The PDK used here is ASAP7 with modified .lib files: the timing, capacitance and power values were changed, while the .lef, .gds and wire RC files are unchanged. All results below are for the modified .lib, and differ from what the original PDK gives.

`src/rtl/minmax_seq.sv`:
```
// Sequential min/max tracker: captures a frame of unsigned 8-bit samples and
// reports the largest, smallest and their difference with a one-cycle done pulse.
module minmax_seq #(
   parameter int CNT_W = 8
) (
   input  logic             clk,
   input  logic             rst,
   input  logic             start,
   input  logic [CNT_W-1:0] len,
   input  logic             abort,
   input  logic             in_valid,
   input  logic [7:0]       in_data,
   output logic             in_ready,
   output logic             busy,
   output logic             done,
   output logic [7:0]       max,
   output logic [7:0]       min,
   output logic [7:0]       diff,
   output logic [CNT_W-1:0] count
);

   typedef enum logic [1:0] {
      IDLE,
      RUN,
      DONE
   } state_t;

   state_t           state_q;
   logic [CNT_W-1:0] len_q;
   logic [CNT_W-1:0] count_q;
   logic [CNT_W-1:0] count_d;
   logic [7:0]       runMax_q;
   logic [7:0]       runMin_q;
   logic [7:0]       runMax_d;
   logic [7:0]       runMin_d;
   logic [7:0]       max_q;
   logic [7:0]       min_q;
   logic [7:0]       diff_q;
   logic             accept;

   // Abort beats a coincident sample, so the sample never reaches the trackers.
   always_comb begin
      accept   = (state_q == RUN) && in_valid && !abort;
      runMax_d = (in_data > runMax_q) ? in_data : runMax_q;
      runMin_d = (in_data < runMin_q) ? in_data : runMin_q;
      count_d  = count_q + CNT_W'(1);
   end

   always_ff @(posedge clk or posedge rst) begin
      if (rst) begin
         state_q  <= IDLE;
         len_q    <= '0;
         count_q  <= '0;
         runMax_q <= 8'h00;
         runMin_q <= 8'hFF;
         max_q    <= 8'h00;
         min_q    <= 8'h00;
         diff_q   <= 8'h00;
      end else begin
         case (state_q)
            IDLE: begin
               if (start) begin
                  count_q <= '0;
                  if (len != '0) begin
                     state_q  <= RUN;
                     len_q    <= len;
                     runMax_q <= 8'h00;
                     runMin_q <= 8'hFF;
                  end else begin
                     state_q <= DONE;
                     max_q   <= 8'h00;
                     min_q   <= 8'h00;
                     diff_q  <= 8'h00;
                  end
               end
            end
            RUN: begin
               if (abort) begin
                  state_q <= IDLE;
               end else if (accept) begin
                  runMax_q <= runMax_d;
                  runMin_q <= runMin_d;
                  count_q  <= count_d;
                  // count never exceeds len, so count_d cannot wrap here.
                  if (count_d == len_q) begin
                     state_q <= DONE;
                     max_q   <= runMax_d;
                     min_q   <= runMin_d;
                     diff_q  <= runMax_d - runMin_d;
                  end
               end
            end
            DONE: begin
               state_q <= IDLE;
            end
            default: begin
               state_q <= IDLE;
            end
         endcase
      end
   end

   assign in_ready = (state_q == RUN);
   assign busy     = (state_q == RUN) || (state_q == DONE);
   assign done     = (state_q == DONE);
   assign max      = max_q;
   assign min      = min_q;
   assign diff     = diff_q;
   assign count    = count_q;

endmodule

```
`config.mk`:
```
export PLATFORM = asap7
export DESIGN_NAME = minmax_seq
export DESIGN_NICKNAME = d
export VERILOG_FILES = /design/src/rtl/minmax_seq.sv
export SDC_FILE = /design/constraint.sdc
export NUM_CORES = 1
export LEC_CHECK = 0
export ABC_AREA = 1
export BUFFER_PORTS_ARGS = -buffer_cell BUFx4_ASAP7_75t_R
export CELL_PAD_IN_SITES_DETAIL_PLACEMENT = 1
export CELL_PAD_IN_SITES_GLOBAL_PLACEMENT = 1
export CORE_MARGIN = 0.5
export CORE_UTILIZATION = 43
export CORNER = TC
export CTS_BUF_LIST = BUFx4_ASAP7_75t_R
export DETAILED_ROUTE_END_ITERATION = 6
export GPL_TIMING_DRIVEN = 0
export PLACE_DENSITY = 0.77
export SLEW_MARGIN = 20
export SYNTH_ARGS = -nofsm -noshare
export SYNTH_HDL_FRONTEND = slang
export SYNTH_SLANG_ARGS = --single-unit
export TC_NLDM_LIB_FILES = /design/modified/asap7sc7p5t_AO_RVT_TT_nldm_211120.lib /design/modified/asap7sc7p5t_INVBUF_RVT_TT_nldm_220122.lib /design/modified/asap7sc7p5t_OA_RVT_TT_nldm_211120.lib /design/modified/asap7sc7p5t_SIMPLE_RVT_TT_nldm_211120.lib /design/modified/asap7sc7p5t_SEQ_RVT_TT_nldm_220123.lib
```
`constraint.sdc`:
```
# times in ps, capacitances in fF
create_clock -name clk -period 470 [get_ports clk]
set_clock_uncertainty 15 [all_clocks]
set_input_delay 94 -clock clk [delete_from_list [all_inputs] [get_ports clk]]
set_output_delay 94 -clock clk [all_outputs]
set_load 1 [all_outputs]
```
`asap7_excerpts/config.mk`:
```
# Some lines of asap7/config.mk
# The design's config.mk overrides what is set with ?=.
export DONT_USE_CELLS          = *x1p*_ASAP7* *xp*_ASAP7*
export DONT_USE_CELLS          += SDF* ICG*
export PLACE_DENSITY ?= 0.60
export MIN_ROUTING_LAYER       ?= M2
export MIN_CLK_ROUTING_LAYER   ?= M4
export MAX_ROUTING_LAYER       ?= M7
```
`asap7_excerpts/tech.lef`:
```
# Some lines of asap7/lef/asap7_tech_1x_201209.lef
LAYER M1
  TYPE ROUTING ;
  DIRECTION VERTICAL ;
  PITCH 0.036 ;
  WIDTH 0.018 ;
END M1
LAYER M2
  TYPE ROUTING ;
  DIRECTION HORIZONTAL ;
  WIDTH 0.018 ;
  PITCH 0.045 0.036 ;
END M2
LAYER M3
  TYPE ROUTING ;
  DIRECTION VERTICAL ;
  PITCH 0.036 ;
  WIDTH 0.018 ;
END M3
LAYER M4
  TYPE ROUTING ;
  DIRECTION HORIZONTAL ;
  PITCH 0.048 ;
  WIDTH 0.024 ;
END M4
LAYER M5
  TYPE ROUTING ;
  DIRECTION VERTICAL ;
  PITCH 0.048 ;
  WIDTH 0.024 ;
END M5
LAYER M6
  TYPE ROUTING ;
  DIRECTION HORIZONTAL ;
  PITCH 0.064 ;
  WIDTH 0.032 ;
END M6
LAYER M7
  TYPE ROUTING ;
  DIRECTION VERTICAL ;
  PITCH 0.064 ;
  WIDTH 0.032 ;
  TYPE ROUTING ;
  DIRECTION VERTICAL ;
END M7
# Some lines of asap7/lef/asap7sc7p5t_28_R_1x_220121a.lef
SITE asap7sc7p5t
  CLASS CORE ;
  SIZE 0.054 BY 0.270 ;
END asap7sc7p5t
```
`asap7_excerpts/setRC.tcl`:
```
# Some lines of asap7/setRC.tcl
# Resistance in kohm and capacitance in fF, per um of wire. Final timing uses extracted values instead.
set_layer_rc -layer M2 -resistance 4.62311E-02 -capacitance 1.84542E-01
set_layer_rc -layer M3 -resistance 3.63251E-02 -capacitance 1.53955E-01
set_layer_rc -layer M4 -resistance 2.03083E-02 -capacitance 1.89434E-01
set_layer_rc -layer M5 -resistance 1.93005E-02 -capacitance 1.71593E-01
set_layer_rc -layer M6 -resistance 1.18619E-02 -capacitance 1.76146E-01
set_layer_rc -layer M7 -resistance 1.25311E-02 -capacitance 1.47030E-01
set_wire_rc -signal -resistance 3.23151E-02 -capacitance 1.73323E-01
set_wire_rc -clock -resistance 5.13971E-02 -capacitance 1.44549E-01
```
`asap7_excerpts/modified/cells.lib`:
```
/* modified .lib: these are not the original PDK's values */
/* Excerpt of the modified library that the flow read. Cells: for some kinds of gate, the type with
   the most instances after synthesis (run 1). Some cells of the worst setup path after synthesis
   (run 1) are included. Some of that path's arcs have their delay table, with only the index points
   near the path's slews and loads. Of an arc's conditions, only those that set its delay on the
   path are kept. The other tables are samples, cut to their first index points. Units and nominal
   conditions, the same in each file, are given once. Everything else is left out. */
/* /design/modified/asap7sc7p5t_AO_RVT_TT_nldm_211120.lib (modified) */
library (asap7sc7p5t_AO_RVT_TT_nldm_211120) {
  delay_model : table_lookup;
  capacitive_load_unit (1,ff);
  leakage_power_unit : "1pW";
  time_unit : "1ps";
  voltage_unit : "1V";
  nom_voltage : 0.7;
  lu_table_template (delay_template_7x7_x1) {
    variable_1 : input_net_transition;
    variable_2 : total_output_net_capacitance;
  }
  cell (AO21x1_ASAP7_75t_R) {
    area : 0.08748;
    leakage_power () {
      value : 107.986;
    }
    pin (Y) {
      direction : output;
      function : "(A1 * A2) + (B)";
    }
    pin (A1) {
      direction : input;
      capacitance : 0.411459;
      rise_capacitance : 0.411459;
      fall_capacitance : 0.405134;
    }
    pin (A2) {
      direction : input;
      capacitance : 0.421815;
      rise_capacitance : 0.421815;
      fall_capacitance : 0.421511;
    }
    pin (B) {
      direction : input;
      capacitance : 0.422345;
      rise_capacitance : 0.417737;
      fall_capacitance : 0.422345;
    }
  }
  cell (AOI21x1_ASAP7_75t_R) {
    area : 0.11664;
    pin (Y) {
      direction : output;
      function : "(!A1 * !B) + (!A2 * !B)";
      timing () {
        related_pin : "B";
        timing_sense : negative_unate;
        timing_type : combinational;
        when : "(A1 * !A2)";
        cell_rise (delay_template_7x7_x1) {
          index_1 ("20, 40");
          index_2 ("0.36, 0.72, 1.44");
          values ( \
            "13.8617, 15.7734, 18.9985", \
            "17.8479, 20.3202, 24.6898" \
          );
        }
      }
    }
    pin (A1) {
      direction : input;
      capacitance : 0.823265;
      rise_capacitance : 0.813134;
      fall_capacitance : 0.823265;
    }
    pin (A2) {
      direction : input;
      capacitance : 0.712834;
      rise_capacitance : 0.712834;
      fall_capacitance : 0.712224;
    }
    pin (B) {
      direction : input;
      capacitance : 0.839434;
      rise_capacitance : 0.839434;
      fall_capacitance : 0.837976;
    }
  }
}
/* /design/modified/asap7sc7p5t_INVBUF_RVT_TT_nldm_220122.lib (modified) */
library (asap7sc7p5t_INVBUF_RVT_TT_nldm_211120) {
  lu_table_template (delay_template_7x7_x1) {
    variable_1 : input_net_transition;
    variable_2 : total_output_net_capacitance;
  }
  cell (BUFx2_ASAP7_75t_R) {
    area : 0.0729;
    leakage_power () {
      value : 186.904;
    }
    pin (Y) {
      direction : output;
      function : "A";
    }
    pin (A) {
      direction : input;
      capacitance : 0.411395;
      rise_capacitance : 0.411395;
      fall_capacitance : 0.411357;
    }
  }
  cell (BUFx6f_ASAP7_75t_R) {
    area : 0.1458;
    pin (Y) {
      direction : output;
      function : "A";
      timing () {
        related_pin : "A";
        timing_sense : positive_unate;
        timing_type : combinational;
        cell_fall (delay_template_7x7_x1) {
          index_1 ("5, 10, 20, 40");
          index_2 ("5.76, 11.52");
          values ( \
            "19.3716, 23.3946", \
            "21.3317, 25.3629", \
            "25.1224, 29.154", \
            "31.6745, 35.8461" \
          );
        }
      }
    }
    pin (A) {
      direction : input;
      capacitance : 0.92621;
      rise_capacitance : 0.925301;
      fall_capacitance : 0.92621;
    }
  }
  cell (INVx1_ASAP7_75t_R) {
    area : 0.04374;
    leakage_power () {
      value : 53.2052;
    }
    pin (Y) {
      direction : output;
      function : "!A";
      timing () {
        related_pin : "A";
        timing_sense : negative_unate;
        timing_type : combinational;
        cell_fall (delay_template_7x7_x1) {
          index_1 ("20, 40, 80");
          index_2 ("1.44, 2.88");
          values ( \
            "14.8455, 20.4259", \
            "19.7831, 27.2874", \
            "26.3269, 36.8482" \
          );
        }
      }
    }
    pin (A) {
      direction : input;
      capacitance : 0.43395;
      rise_capacitance : 0.43395;
      fall_capacitance : 0.433753;
    }
  }
}
/* /design/modified/asap7sc7p5t_OA_RVT_TT_nldm_211120.lib (modified) */
library (asap7sc7p5t_OA_RVT_TT_nldm_211120) {
  lu_table_template (delay_template_7x7_x1) {
    variable_1 : input_net_transition;
    variable_2 : total_output_net_capacitance;
  }
  power_lut_template (power_template_7x7_x1) {
    variable_1 : input_transition_time;
    variable_2 : total_output_net_capacitance;
  }
  cell (OAI21x1_ASAP7_75t_R) {
    area : 0.11664;
    leakage_power () {
      value : 145.688;
    }
    pin (Y) {
      direction : output;
      function : "(!A1 * !A2) + (!B)";
      timing () {
        related_pin : "A2";
        timing_sense : negative_unate;
        timing_type : combinational;
        cell_rise (delay_template_7x7_x1) {
          index_1 ("10, 20");
          index_2 ("0.72, 1.44, 2.88");
          values ( \
            "12.2754, 15.2616, 21.1924", \
            "14.8662, 18.0691, 23.9989" \
          );
        }
      }
      internal_power () {
        related_pin : "B";
        when : "(!A1 * A2)";
        rise_power (power_template_7x7_x1) {
          index_1 ("5, 10, 20");
          index_2 ("0.72, 1.44");
          values ( \
            "0.360417, 0.364288", \
            "0.349919, 0.35693", \
            "0.345356, 0.347405" \
          );
        }
      }
    }
    pin (A1) {
      direction : input;
      capacitance : 0.767556;
      rise_capacitance : 0.767556;
      fall_capacitance : 0.756965;
    }
    pin (A2) {
      direction : input;
      capacitance : 0.657223;
      rise_capacitance : 0.657223;
      fall_capacitance : 0.657171;
    }
    pin (B) {
      direction : input;
      capacitance : 0.862976;
      rise_capacitance : 0.861499;
      fall_capacitance : 0.862976;
    }
  }
}
/* /design/modified/asap7sc7p5t_SIMPLE_RVT_TT_nldm_211120.lib (modified) */
library (asap7sc7p5t_SIMPLE_RVT_TT_nldm_211120) {
  lu_table_template (delay_template_7x7_x1) {
    variable_1 : input_net_transition;
    variable_2 : total_output_net_capacitance;
  }
  power_lut_template (power_template_7x7_x1) {
    variable_1 : input_transition_time;
    variable_2 : total_output_net_capacitance;
  }
  cell (AND2x2_ASAP7_75t_R) {
    area : 0.08748;
    leakage_power () {
      value : 218.688;
    }
    pin (Y) {
      direction : output;
      function : "(A * B)";
      timing () {
        related_pin : "A";
        timing_sense : positive_unate;
        timing_type : combinational;
        cell_rise (delay_template_7x7_x1) {
          index_1 ("5, 10, 20");
          index_2 ("1.44, 2.88, 5.76");
          values ( \
            "19.8178, 23.4722, 29.8214", \
            "21.0531, 24.6965, 31.0701", \
            "23.4076, 27.0447, 33.402" \
          );
        }
      }
    }
    pin (A) {
      direction : input;
      capacitance : 0.434993;
      rise_capacitance : 0.434993;
      fall_capacitance : 0.423093;
    }
    pin (B) {
      direction : input;
      capacitance : 0.47369;
      rise_capacitance : 0.473422;
      fall_capacitance : 0.47369;
    }
  }
  cell (FAx1_ASAP7_75t_R) {
    area : 0.20412;
    pin (CON) {
      direction : output;
      function : "(!A * !B) + (!A * !CI) + (!B * !CI)";
      timing () {
        related_pin : "A";
        timing_sense : negative_unate;
        timing_type : combinational;
        when : "(B * !CI)";
        cell_rise (delay_template_7x7_x1) {
          index_1 ("5, 10, 20, 40");
          index_2 ("1.44, 2.88");
          values ( \
            "25.8827, 37.5595", \
            "27.6056, 39.2681", \
            "30.581, 42.2899", \
            "36.1441, 47.9153" \
          );
        }
      }
    }
    pin (SN) {
      direction : output;
      function : "(A * B * !CI) + (A * !B * CI) + (!A * B * CI) + (!A * !B * !CI)";
    }
    pin (A) {
      direction : input;
      capacitance : 1.73561;
      rise_capacitance : 1.73213;
      fall_capacitance : 1.73561;
    }
    pin (B) {
      direction : input;
      capacitance : 1.89687;
      rise_capacitance : 1.89607;
      fall_capacitance : 1.89687;
    }
    pin (CI) {
      direction : input;
      capacitance : 1.41974;
      rise_capacitance : 1.41768;
      fall_capacitance : 1.41974;
    }
  }
  cell (MAJx2_ASAP7_75t_R) {
    area : 0.13122;
    leakage_power () {
      value : 190.742;
    }
    pin (Y) {
      direction : output;
      function : "(A * B) + (A * C) + (B * C)";
    }
    pin (A) {
      direction : input;
      capacitance : 0.567737;
      rise_capacitance : 0.567391;
      fall_capacitance : 0.567737;
    }
    pin (B) {
      direction : input;
      capacitance : 1.07132;
      rise_capacitance : 1.06283;
      fall_capacitance : 1.07132;
    }
    pin (C) {
      direction : input;
      capacitance : 0.91106;
      rise_capacitance : 0.91106;
      fall_capacitance : 0.910269;
    }
  }
  cell (NAND2x1_ASAP7_75t_R) {
    area : 0.08748;
    leakage_power () {
      value : 129.554;
    }
    pin (Y) {
      direction : output;
      function : "(!A) + (!B)";
      timing () {
        related_pin : "A";
        timing_sense : negative_unate;
        timing_type : combinational;
        cell_fall (delay_template_7x7_x1) {
          index_1 ("10, 20");
          index_2 ("0.72, 1.44, 2.88");
          values ( \
            "9.16482, 11.3782, 15.7123", \
            "11.0622, 13.6665, 18.2912" \
          );
        }
      }
      internal_power () {
        related_pin : "B";
        rise_power (power_template_7x7_x1) {
          index_1 ("5, 10, 20");
          index_2 ("0.72, 1.44");
          values ( \
            "0.186139, 0.193544", \
            "0.178816, 0.184618", \
            "0.171572, 0.175986" \
          );
        }
      }
    }
    pin (A) {
      direction : input;
      capacitance : 1.00008;
      rise_capacitance : 1.00008;
      fall_capacitance : 0.963511;
    }
    pin (B) {
      direction : input;
      capacitance : 1.00023;
      rise_capacitance : 0.998731;
      fall_capacitance : 1.00023;
    }
  }
  cell (NOR2x1_ASAP7_75t_R) {
    area : 0.08748;
    leakage_power () {
      value : 91.9103;
    }
    pin (Y) {
      direction : output;
      function : "(!A * !B)";
      timing () {
        related_pin : "B";
        timing_sense : negative_unate;
        timing_type : combinational;
        cell_fall (delay_template_7x7_x1) {
          index_1 ("10, 20");
          index_2 ("0.72, 1.44");
          values ( \
            "14.7693, 18.813", \
            "19.0418, 24.1796" \
          );
        }
      }
    }
    pin (A) {
      direction : input;
      capacitance : 0.710966;
      rise_capacitance : 0.684258;
      fall_capacitance : 0.710966;
    }
    pin (B) {
      direction : input;
      capacitance : 0.722198;
      rise_capacitance : 0.722198;
      fall_capacitance : 0.720444;
    }
  }
  cell (OR2x2_ASAP7_75t_R) {
    area : 0.08748;
    leakage_power () {
      value : 232.788;
    }
    pin (Y) {
      direction : output;
      function : "(A) + (B)";
      timing () {
        related_pin : "A";
        timing_sense : positive_unate;
        timing_type : combinational;
        cell_rise (delay_template_7x7_x1) {
          index_1 ("5, 10");
          index_2 ("1.44, 2.88, 5.76");
          values ( \
            "26.5399, 31.3793, 40.0363", \
            "29.0705, 33.9327, 42.5938" \
          );
        }
      }
    }
    pin (A) {
      direction : input;
      capacitance : 0.354702;
      rise_capacitance : 0.346821;
      fall_capacitance : 0.354702;
    }
    pin (B) {
      direction : input;
      capacitance : 0.364535;
      rise_capacitance : 0.364535;
      fall_capacitance : 0.363691;
    }
  }
  cell (TIEHIx1_ASAP7_75t_R) {
    area : 0.04374;
    leakage_power () {
      value : 1.43801;
    }
    pin (H) {
      direction : output;
      function : "1";
    }
  }
  cell (XOR2x2_ASAP7_75t_R) {
    area : 0.16038;
    leakage_power () {
      value : 244.081;
    }
    pin (Y) {
      direction : output;
      function : "(A * !B) + (!A * B)";
      timing () {
        related_pin : "B";
        timing_sense : negative_unate;
        timing_type : combinational;
        when : "A";
        cell_rise (delay_template_7x7_x1) {
          index_1 ("10, 20, 40");
          index_2 ("1.44, 2.88, 5.76");
          values ( \
            "46.9566, 52.1497, 61.0409", \
            "51.703, 56.8954, 65.813", \
            "59.7535, 65.0361, 73.9479" \
          );
        }
      }
    }
    pin (A) {
      direction : input;
      capacitance : 0.764295;
      rise_capacitance : 0.696492;
      fall_capacitance : 0.764295;
    }
    pin (B) {
      direction : input;
      capacitance : 0.806786;
      rise_capacitance : 0.806786;
      fall_capacitance : 0.8004;
    }
  }
}
/* /design/modified/asap7sc7p5t_SEQ_RVT_TT_nldm_220123.lib (modified) */
library (asap7sc7p5t_SEQ_RVT_TT_nldm_220123) {
  lu_table_template (delay_template_7x7) {
    variable_1 : input_net_transition;
    variable_2 : total_output_net_capacitance;
  }
  power_lut_template (passive_power_template_7x1) {
    variable_1 : input_transition_time;
  }
  cell (DFFASRHQNx1_ASAP7_75t_R) {
    area : 0.37908;
    leakage_power () {
      value : 427.061;
    }
    pin (QN) {
      direction : output;
      function : "IQN";
      timing () {
        related_pin : "CLK";
        timing_sense : non_unate;
        timing_type : rising_edge;
        cell_rise (delay_template_7x7) {
          index_1 ("5, 10, 20");
          index_2 ("0.72, 1.44, 2.88");
          values ( \
            "50.2603, 55.3431, 63.7016", \
            "51.9505, 57.0317, 65.3958", \
            "55.2388, 60.3369, 68.692" \
          );
        }
      }
    }
    pin (CLK) {
      direction : input;
      capacitance : 0.444383;
      rise_capacitance : 0.444383;
      fall_capacitance : 0.442652;
      internal_power () {
        when : "(!D * !RESETN * !SETN * !QN)";
        rise_power (passive_power_template_7x1) {
          index_1 ("5, 10, 20");
          values ( \
            "0.269684, 0.266749, 0.26182" \
          );
        }
      }
    }
    pin (D) {
      direction : input;
      capacitance : 0.539212;
      rise_capacitance : 0.539212;
      fall_capacitance : 0.536405;
    }
    pin (RESETN) {
      direction : input;
      capacitance : 0.710198;
      rise_capacitance : 0.710198;
      fall_capacitance : 0.707831;
    }
    pin (SETN) {
      direction : input;
      capacitance : 1.03627;
      rise_capacitance : 1.03415;
      fall_capacitance : 1.03627;
    }
    ff (IQN,IQNN) {
      clear : "!SETN";
      clocked_on : "CLK";
      next_state : "!D";
      preset : "!RESETN";
    }
  }
}
```
Results with the modified .lib:
# The excerpt's cells in the synthesized netlist (run 1)
# synth_cell_usage
cell,n,area_um2
INVx1,80,3.499
NAND2x1,66,5.774
DFFASRHQNx1,58,21.987
OAI21x1,39,4.549
BUFx2,30,2.187
AO21x1,29,2.537
AND2x2,26,2.274
NOR2x1,22,1.925
AOI21x1,10,1.166
BUFx6f,7,1.021
MAJx2,5,0.656
XOR2x2,4,0.642
OR2x2,3,0.262
FAx1,2,0.408
TIEHIx1,1,0.044
types not in the excerpt (21),108,13.661
all cells,490,62.592

# Cell delays on the worst setup path before layout (run 1)
# OpenSTA, ideal clock, no wires.
# synth_path_start
path_type,in2reg
input_arrival_ps,94.0
# synth_arcs
cell,pins,edge_in_out,in_slew_ps,load_fF,arc_delay_ps
BUFx6f,A to Y,fall to fall,0.0,5.78,17.4
XOR2x2,B to Y,fall to rise,12.1,1.00,46.3
NAND2x1,A to Y,rise to fall,15.4,0.66,10.0
OAI21x1,A2 to Y,fall to rise,10.3,1.19,14.3
AOI21x1,A2 to Y,rise to fall,19.5,3.31,19.9
BUFx6f,A to Y,fall to fall,28.2,6.78,28.5
INVx1,A to Y,fall to rise,13.8,1.57,15.0
NOR2x1,B to Y,rise to fall,19.3,0.42,16.7
AO21x1,B to Y,fall to fall,15.3,0.41,23.4
BUFx2,A to Y,fall to fall,9.2,3.33,25.4
FAx1,A to CON,fall to rise,16.9,1.85,33.0
INVx1,A to Y,rise to fall,53.8,1.70,23.6
AOI21x1,B to Y,fall to rise,26.3,0.84,17.8
AOI21x1,B to Y,rise to fall,20.1,0.76,11.6
OAI21x1,A1 to Y,fall to rise,16.2,1.79,19.1
OAI21x1,A2 to Y,rise to fall,25.5,1.78,16.3
NAND2x1,B to Y,fall to rise,19.6,0.66,13.4
OAI21x1,A2 to Y,rise to fall,19.4,0.66,11.3
OAI21x1,A2 to Y,fall to rise,12.0,0.54,12.0
# synth_path_end
arrival_time_ps,469.1
t_required_ps,430.7
path_slack_ps,-38.4

Results with the modified .lib:
==> results of run 1 <==
final cells by class:
class / count / area (um2)
clock buffer: 9 / 0.9185
tap: 88 / 2.566
clock inverter: 6 / 0.3791
tie: 58 / 2.537
multi-input combinational: 294 / 32.19
buffer: 37 / 3.849
inverter: 95 / 4.622
timing repair buffer: 87 / 8.617
sequential: 58 / 21.99
fill: 1040 / 64.75
worst max-delay path: stages (launching register included):
cell and delay [ps]:
DFFASRHQNx1 63, XOR2x1 45, AND2x4 29, AND2x4 19, AOI21x1 12, AND2x2 22, AO21x2 27, AO21x1 28
FAx1 41, FAx1 47, NAND3x1 35, AOI21x1 20, INVx1 14, OAI21x1 11, OAI21x1 13
metrics by stage:
step	setup TNS, ps	power (uW)	hold slack [ps]	utilization, %	cells
floorplan	-62.73	530.0	35.46	-	547
global placement	-471.1	597.1	36.97	51.19	684
detailed placement	-503.2	604.6	37.79	51.43	685
CTS	0	721.2	37.17	54.29	729
global route	-23.86	758.5	38.43	54.54	732
finish	0	723.0	36.47	54.54	732
state kept, by name, summed over array words and instances, names as in the netlist:
register	flops
state_q	2
max	8
diff	8
min	8
count	8
runMax_q	8
len_q	8
runMin_q	8
power by group through the flow:
stage	sequential, uW	clock [uW]	combinational [uW]
after floorplan	207	0	323
after global placement	211	0	386
after detailed placement	212	0	392
after CTS	203	83.2	435
after global routing	205	88.5	465
final	203	81.5	439
layout by cell type (no fill, tap or decap), types with 3 or more instances in the layout:
master       instances
BUFx3               38
XOR2x2               4
AND2x4               3
AOI21x1             10
AO21x1              26
NOR2x1              22
NAND2x1             63
OA21x2               7
AND2x2              25
OR2x2                3
NAND2x2             11
AO32x1               6
XOR2x1               3
BUFx6f               6
OAI21x1             39
OAI22x1             15
BUFx4               58
TIEHIx1             58
DFFASRHQNx1         58
AO21x2               3
BUFx12f              4
AND3x1              18
INVx1               74
NAND3x1              6
AOI22x1             12
AND3x4               3
MAJx2                5
BUFx2               26
INVx2               16
INVx3                9
what timing repair did:
action,CTS,global route
endpoints found under the setup margin,6,2
endpoints found under the hold margin,0,0
setup buffers,33,4
resized for setup,8,4
pin swaps,18,17
cells in the mapped netlist, types with 2 or more instances:
cell type / count
BUFx2: 30
NAND2x2: 8
FAx1: 2
MAJx2: 5
AOI21x1: 10
INVx1: 80
INVx2: 10
AO32x1: 6
OA21x2: 7
AOI211x1: 2
INVx4: 2
AND3x4: 3
AO21x1: 29
NAND3x1: 6
BUFx6f: 7
BUFx12f: 3
OAI22x1: 15
NOR2x1: 22
INVx3: 3
OAI21x1: 39
AOI22x1: 12
AND2x4: 2
XNOR2x2: 2
NAND2x1: 66
AND2x2: 26
OR2x2: 3
AND3x1: 18
BUFx3: 2
DFFASRHQNx1: 58
XOR2x1: 3
XOR2x2: 4
cells by family (layout without fill, tap and decap cells):
kind of cell               count (synthesis)  after routing  synth area share, %
and+or+nand+nor                          157            157                24.30
buffers and inverters                    137            234                13.81
AOI/OAI and AO/OA                        121            121                22.62
DFF                                       58             58                35.13
xor gates and xnor gates                   9              9                2.376
adders and majority gates                  7              7                1.700
other                                      1             58              0.06988
metal layers:
| metal | part of all wire (%) | track usage [%] |
|---|---|---|
| M4 | 6.1 | 2.135 |
| M2 | 39 | 23.29 |
| M3 | 52 | 21.84 |
| M7 | 0 | 0 |
| M5 | 2.1 | 2.328 |
| M6 | 0 | 0 |
worst min-delay path by stage:
stage | slack, ps | depth (start not counted) | endpoint
6_report | 36 | 1 | min[6]
2_1_floorplan | 35 | 1 | diff[0]
3_5_place_dp | 38 | 1 | min[6]
4_1_cts | 37 | 1 | min[6]
3_3_place_gp | 37 | 1 | min[6]
5_1_grt | 38 | 1 | min[1]
==> results.txt, run 1 <==
top-area cell type share of the netlist area - 35.13%
Worst Max-Slew Pin Slew - 112.1 ps
sequential element share of the synthesized area - 35.13%
routability cong. - 0.5516
status - completed
H-Tree Depth - 3
synthesized flop and latch total - 58
Sequential Power Share - 28.0%
Worst Setup Start Kind - flip-flop
mapped cell area - 62.59 um2
Net Sw Power - 317.9 uW
combinational fraction of design power - 60.7%
relative slew slack - 64.97%
Worst Setup EP - diff[5]
Worst-Skew Late Latency - 64 ps
final net count - 663
TritonRoute pass-1 iters - 2
Starting Density - 43.95%
Vias - 4,613
CP Capture Type - flip-flop
largest net degree at the start of global routing - 31
Avg Inst Size Synth - 0.1277 um2
Internal - 405.0 uW
period utilization - 98.34%
CP Max Fanout - 3
WL M3 - 704 um
Worst Path Arrival - 492 ps
clock sink count - 58
DR vias/cell - 6.302
Die H - 13.06 um
switch share - 43.97%
M2 WL - 528 um
CTS tree - done
Hold WC Path Type - flip-flop to flip-flop
Mapped Cells - 490
Async SR Flop Fraction - 100.0%
hold path startpoint - min[6]
library cells used by synthesis - 36
Final Max Tran Viols - 0
share of cells above drive strength 1 - 35.40%
routed wire length - 1.344 mm
first-pass GRT wire length - 2.165 mm
cell area after layout - 77.67 um2
Total GRT Usage - 10.25%
RSZ-0062 raised after global routing - true
flop2flop setup slack - 8 ps
Die Wd - 13.06 um
Setup-failing EPs final - 0
cell taking the most area after synthesis - DFFASRHQNx1
Layout area overhead - 24.09%
Synth area leaders - DFFASRHQNx1, NAND2x1, OAI21x1
fmax - 2163 MHz
Clock power frac - 11.3%
reg2reg end - diff[5]
residual DRC count - 0
critical path required time - 499 ps
Root Buffer - BUFx4
reg2reg path depth - 14
CP Class - flip-flop to flip-flop
grt ovf - 0
antenna viol nets, final - 0
Synth Warn # - 1
Core ar. - 142.4 um2
row cnt - 44
main flop type after synthesis - DFFASRHQNx1
WL M4 - 82 um
number of global-route vias before repair - 4,526
number of I/O port buffers - 49
maxcap violations - 0
PwrDens - 9309 nW/um2
LEAKAGE - 0.08247 uW
worst vdd ir - 1.823 mV
routed len/inst - 1.836 um
Area after DPL - 73.25 um2
Post-CTS Hold Fix Bufs - 0
fin worst setup slack - 7.782 ps
clock slew at reported path FFs - 22 ps
DPL Wire Length - 1.029 mm
CTS Buf Count - 9
Worst R2R Start - runMax_q[7]
ANT cells - 0
worst slack at placement - -105.6 ps
Final Critical Period - 462.2 ps
Ports - 56
final hold viol count - 0
Iteration-0 DRC Markers - 67
die area - 170.7 um2
Critical Path Start - runMax_q[7]
buffer levels on the longest clock path - 2
Power figures use the tool's default switching activity.
==> run 2, diff against run 1 <==
CELL_PAD_IN_SITES_DETAIL_PLACEMENT = not set   (was 1)
CELL_PAD_IN_SITES_GLOBAL_PLACEMENT = not set   (was 1)
CORE_UTILIZATION = 45   (was 43)
CTS_CLUSTER_DIAMETER = 50   (was not set)
PLACE_DENSITY = 0.66   (was 0.77)
Results with the modified .lib:
==> run 2 against run 1 <==
Effect of this change: largest power group unchanged; global-route usage fell by 0.55 points; register-to-register slack improved by 9 ps; clock power rose by 5.3%; maximum frequency rose by 1.9%; sequential share of layout area fell by 0.16 points; die area fell by 4.1%; highest routed layer unchanged.
==> results.txt, run 2 (synthesis gave the netlist of run 1 again) <==
maxcap violations - 0
first-pass GRT wire length - 1.995 mm
Starting Density - 46.01%
Worst Setup EP - diff[5]
placed insts - 684
M2 WL - 471 um
die area - 163.7 um2
Total GRT Usage - 9.698%
CP Capture Type - flip-flop
largest net degree at the start of global routing - 24
Die Wd - 12.79 um
Worst Setup Start Kind - flip-flop
period utilization - 96.53%
Worst Max-Slew Pin Slew - 91.18 ps
clock slew at reported path FFs - 23 ps
worst vdd ir - 2.330 mV
Worst R2R Start - runMax_q[7]
Final Max Tran Viols - 0
Core ar. - 136.0 um2
number of global-route vias before repair - 4,289
ANT cells - 0
row cnt - 43
TritonRoute pass-1 iters - 3
CP Class - flip-flop to flip-flop
Final Critical Period - 453.7 ps
status - completed
PwrDens - 9303 nW/um2
LEAKAGE - 0.08288 uW
fmax - 2204 MHz
Layout area overhead - 24.78%
WL M3 - 629 um
routability cong. - 0.5362
final hold viol count - 0
Critical Path Start - runMax_q[7]
final net count - 663
most frequent cells in the layout - INVx1, NAND2x1, BUFx4, DFFASRHQNx1, TIEHIx1
CTS tree - done
CP Max Fanout - 3
Hold WC Path Type - input port to asynchronous set/reset pin
share of cells above drive strength 1 - 35.04%
routed len/inst - 1.665 um
Setup-failing EPs final - 0
DPL Wire Length - 957.1 um
Final Non-Filler Cells - 731
critical path required time - 504 ps
Die H - 12.79 um
antenna viol nets, final - 0
DR vias/cell - 6.131
H-Tree Depth - 3
grt ovf - 0
routed wire length - 1.217 mm
Area after DPL - 73.51 um2
flop2flop setup slack - 16 ps
commonest non-fill, non-tap cell in the layout - INVx1
reg2reg path depth - 15
relative slew slack - 71.51%
Worst-Skew Late Latency - 65 ps
Vias - 4,482
clock sink count - 58
reg2reg end - diff[5]
number of I/O port buffers - 49
Ports - 56
total power - 726.6 uW
CTS Buf Count - 9
Worst Path Arrival - 488 ps
Iteration-0 DRC Markers - 71
cell area after layout - 78.11 um2
buffer levels on the longest clock path - 2
residual DRC count - 0
Root Buffer - BUFx4
WL M4 - 84 um
[run 2: cell types whose count changed in the layout (fill, tap and decap cells not counted)]
| cell | before | now |
|---|---|---|
| CKINVDCx5p33 | 0 | 1 |
| BUFx3 | 38 | 37 |
| AO21x1 | 26 | 27 |
| INVx1 | 74 | 75 |
| NAND2x2 | 11 | 10 |
| NAND2x1 | 63 | 64 |
| INVx2 | 16 | 14 |
| BUFx16f | 1 | 2 |
| AO21x2 | 3 | 2 |
| INVx4 | 2 | 3 |
[run 2: what timing repair did]
| item | CTS | global route |
|---|---|---|
| hold buffers | 0 | 0 |
| setup buffers | 24 | 10 |
| setup endpoints to repair | 6 | 4 |
| resized for setup | 6 | 2 |
| pin swaps | 12 | 14 |
[run 2: critical path, cell delays in order, from the launching register on]
cell and delay [ps]:
DFFASRHQNx1 64, XOR2x1 45, AND2x4 28, AND2x4 20, AOI21x1 14, AND2x2 23, AO21x2 27, AO21x1 28
FAx1 29, BUFx3 29, FAx1 24, NAND3x1 27, AOI21x1 23, INVx1 15, OAI21x1 11, OAI21x1 14
[run 2: final cells by class]
class	instances	area (um2)
plain buffers	39	4.082
clock buffers	9	0.9185
clock inverters	7	0.7290
fillers	778	57.94
inverters	95	4.607
multi-input cells	294	32.12
flip-flops and latches	58	21.99
well taps	86	2.508
tie cells	58	2.537
repair buffers	85	8.617
[run 2: power by group]
part	switching, uW	total [uW]	internal [uW]
Clock	53.8	85.8	32.0
Combinational	237	439	203
Sequential	26.6	201	175
[run 2: stage by stage]
step           worst slack [ps]  util (%)  TNS (ps)  hold slack, ps
6_report                  16.29     57.41         0           30.60
5_1_grt                  -2.525     57.41    -4.168           27.70
4_1_cts                  0.4328     56.82         0           29.46
3_5_place_dp             -91.44     54.03    -403.0           37.75
3_3_place_gp             -87.19     53.54    -380.3           37.34
2_1_floorplan            -28.86         -    -62.73           35.46
[run 2: layer usage]
metal | global-route usage, % | share of wire, %
M2 | 21.64 | 39
M3 | 20.17 | 52
M4 | 2.373 | 6.9
M5 | 3.146 | 2.6
M6 | 0 | 0
M7 | 0 | 0
[run 2: worst min path at each step]
stage                       start  endpoint  slack, ps  depth (start not counted)
after floorplan           diff[0]   diff[0]         35                          1
after global placement    diff[0]   diff[0]         37                          1
after detailed placement  diff[2]   diff[2]         38                          1
after CTS                     rst  count[2]         29                          2
after global routing          rst  count[2]         28                          2
final                         rst  count[2]         31                          2
==> run 3, diff against run 2 <==
BUFFER_PORTS_ARGS = not set   (was -buffer_cell BUFx4_ASAP7_75t_R)
DONT_BUFFER_PORTS = 1   (was not set)
PLACE_DENSITY = 0.62   (was 0.66)
clock period = 390 ps   (was 470 ps; I/O delays follow)
Results with the modified .lib:
==> run 3 against run 2 <==
Effect of this change: the run now ends with negative setup slack unresolved; first-iteration DRC count fell by 4.2%; critical path depth rose by 1; non-clock buffer count fell by 30; flip-flop and latch count did not move; sequential power rose by 20%; total power rose by 23%; die area did not move; critical path type unchanged; critical endpoint is now diff[7].
==> results.txt, run 3 (synthesis gave the netlist of run 1 again) <==
status - finished, violations left
failing checks - negative setup slack
maxcap violations - 0
clock sink count - 58
DPL Wire Length - 936.8 um
Global Route M3 Usage - 20.03%
residual DRC count - 0
Worst Path Arrival - 492 ps
DR vias/cell - 6.328
first-pass GRT wire length - 2.001 mm
row cnt - 43
Root Buffer - BUFx4
Core ar. - 136.0 um2
Final Critical Period - 459.9 ps
ANT cells - 0
largest net degree at the start of global routing - 31
CP Capture Type - flip-flop
routability cong. - 0.5421
Setup-failing EPs final - 7
GRT M2 Usage - 22.16%
CP Class - flip-flop to flip-flop
worst vdd ir - 3.188 mV
Hold WC Path Type - input port to flip-flop
LEAKAGE - 0.07887 uW
CTS tree - done
fmax - 2174 MHz
Starting Density - 46.01%
M4 Use GR - 3.107%
final net count - 633
PwrDens - 11,710 nW/um2
TNS Setup - -317.1 ps
Die Wd - 12.79 um
most frequent cells in the layout - INVx1, NAND2x1, DFFASRHQNx1, TIEHIx1, BUFx3
Vias - 4,436
number of global-route vias before repair - 4,187
antenna viol nets, final - 0
die area - 163.7 um2
commonest non-fill, non-tap cell in the layout - INVx1
share of cells above drive strength 1 - 34.31%
number of I/O port buffers - 0
Layout area overhead - 22.27%
Die H - 12.79 um
critical path required time - 422 ps
Worst Setup Start Kind - flip-flop
Ports - 56
clock slew at reported path FFs - 24 ps
H-Tree Depth - 3
Total GRT Usage - 9.894%
TritonRoute pass-1 iters - 4
Final Max Tran Viols - 0
Iteration-0 DRC Markers - 68
period utilization - 117.9%
final hold slack - 9.011 ps
Worst-Skew Late Latency - 67 ps
RSZ-0062 raised after global routing - true
relative slew slack - 65.82%
CP Max Fanout - 3
Fillers - 760
routed len/inst - 1.795 um
GR peak layer - M2
fin worst setup slack - -69.89 ps
buffer levels on the longest clock path - 2
final hold viol count - 0
cell area after layout - 76.53 um2
Worst Max-Slew Pin Slew - 109.4 ps
routed wire length - 1.258 mm
grt ovf - 0
Area after DPL - 68.19 um2
Finished Core Util - 56.25%
CTS Buf Count - 9
[run 3: changes by cell type in the layout (fill, tap and decap cells not counted), sizes merged]
cell	previous run	this run
INV	101	100
CKINVDC	1	2
BUF	133	103
[run 3: worst max-delay path: stages, from the launching register on]
cell and delay [ps]:
DFFASRHQNx1 68, XOR2x1 44, BUFx3 27, AOI21x1 14, OAI21x1 16, AOI21x1 17
BUFx3 22, AND2x2 19, AO21x2 22, FAx1 25, BUFx3 27, FAx1 32
NAND3x1 20, AOI21x1 24, BUFx3 24, AOI21x1 9, OAI21x1 14
[run 3: cell type report]
type                            count  area (um2)  share of cell area (%)
Buffer                             37       4.068                   5.315
Clock buffer                        9      0.9185                   1.200
Clock inverter                      7       1.050                   1.372
Inverter                           95       4.724                   6.173
Multi-Input combinational cell    294       32.79                   42.85
Sequential cell                    58       21.99                   28.73
Tap cell                           86       2.508                   3.277
Tie cell                           58       2.537                   3.315
Timing Repair Buffer               57       5.949                   7.773
[run 3: per-stage QoR]
step	cells	power, uW	setup slack, ps
after floorplan	547	638.7	-92.86
after global routing	701	939.6	-88.48
after CTS	687	869.7	-69.78
after global placement	633	687.7	-127.9
after detailed placement	634	693.1	-133.0
final	701	896.1	-69.89
[run 3: power by group]
group | switching, uW | internal [uW]
clock network | 70.7 | 40.1
registers | 31.9 | 210
logic | 294 | 249
total | 396 | 500
[run 3: metal layers]
layer | wire, um | up-vias | part of all wire [%]
M5 | 50 | 0 | 4.0
M4 | 109 | 55 | 8.7
M3 | 628 | 244 | 50
M6 | 0 | 0 | 0
M7 | 0 | - | 0
M1 | - | 1710 | -
M2 | 469 | 2427 | 37
[run 3: worst paths after layout]
kind / depth (start not counted) / slack [ps] / endpoint / from
setup reg to reg: 16 / -70 / diff[7] / runMax_q[7]
min in group asynchronous: 2 / 19 / min[3] / rst
setup / recovery: 16 / -70 / diff[7] / runMax_q[7]
hold reg to reg: 1 / 36 / min[3] / min[3]
max in group asynchronous: 3 / 240 / runMin_q[5] / rst
hold / removal: 2 / 9 / min[7] / in_data[7]
[run 3: repair_timing]
item	4_1_cts	5_1_grt
gates cloned	2	1
setup endpoints to repair	37	39
endpoints found under the hold margin	15	1
resized for setup	31	19
pin swaps	26	16
hold buffers	1	1
setup buffers	38	13
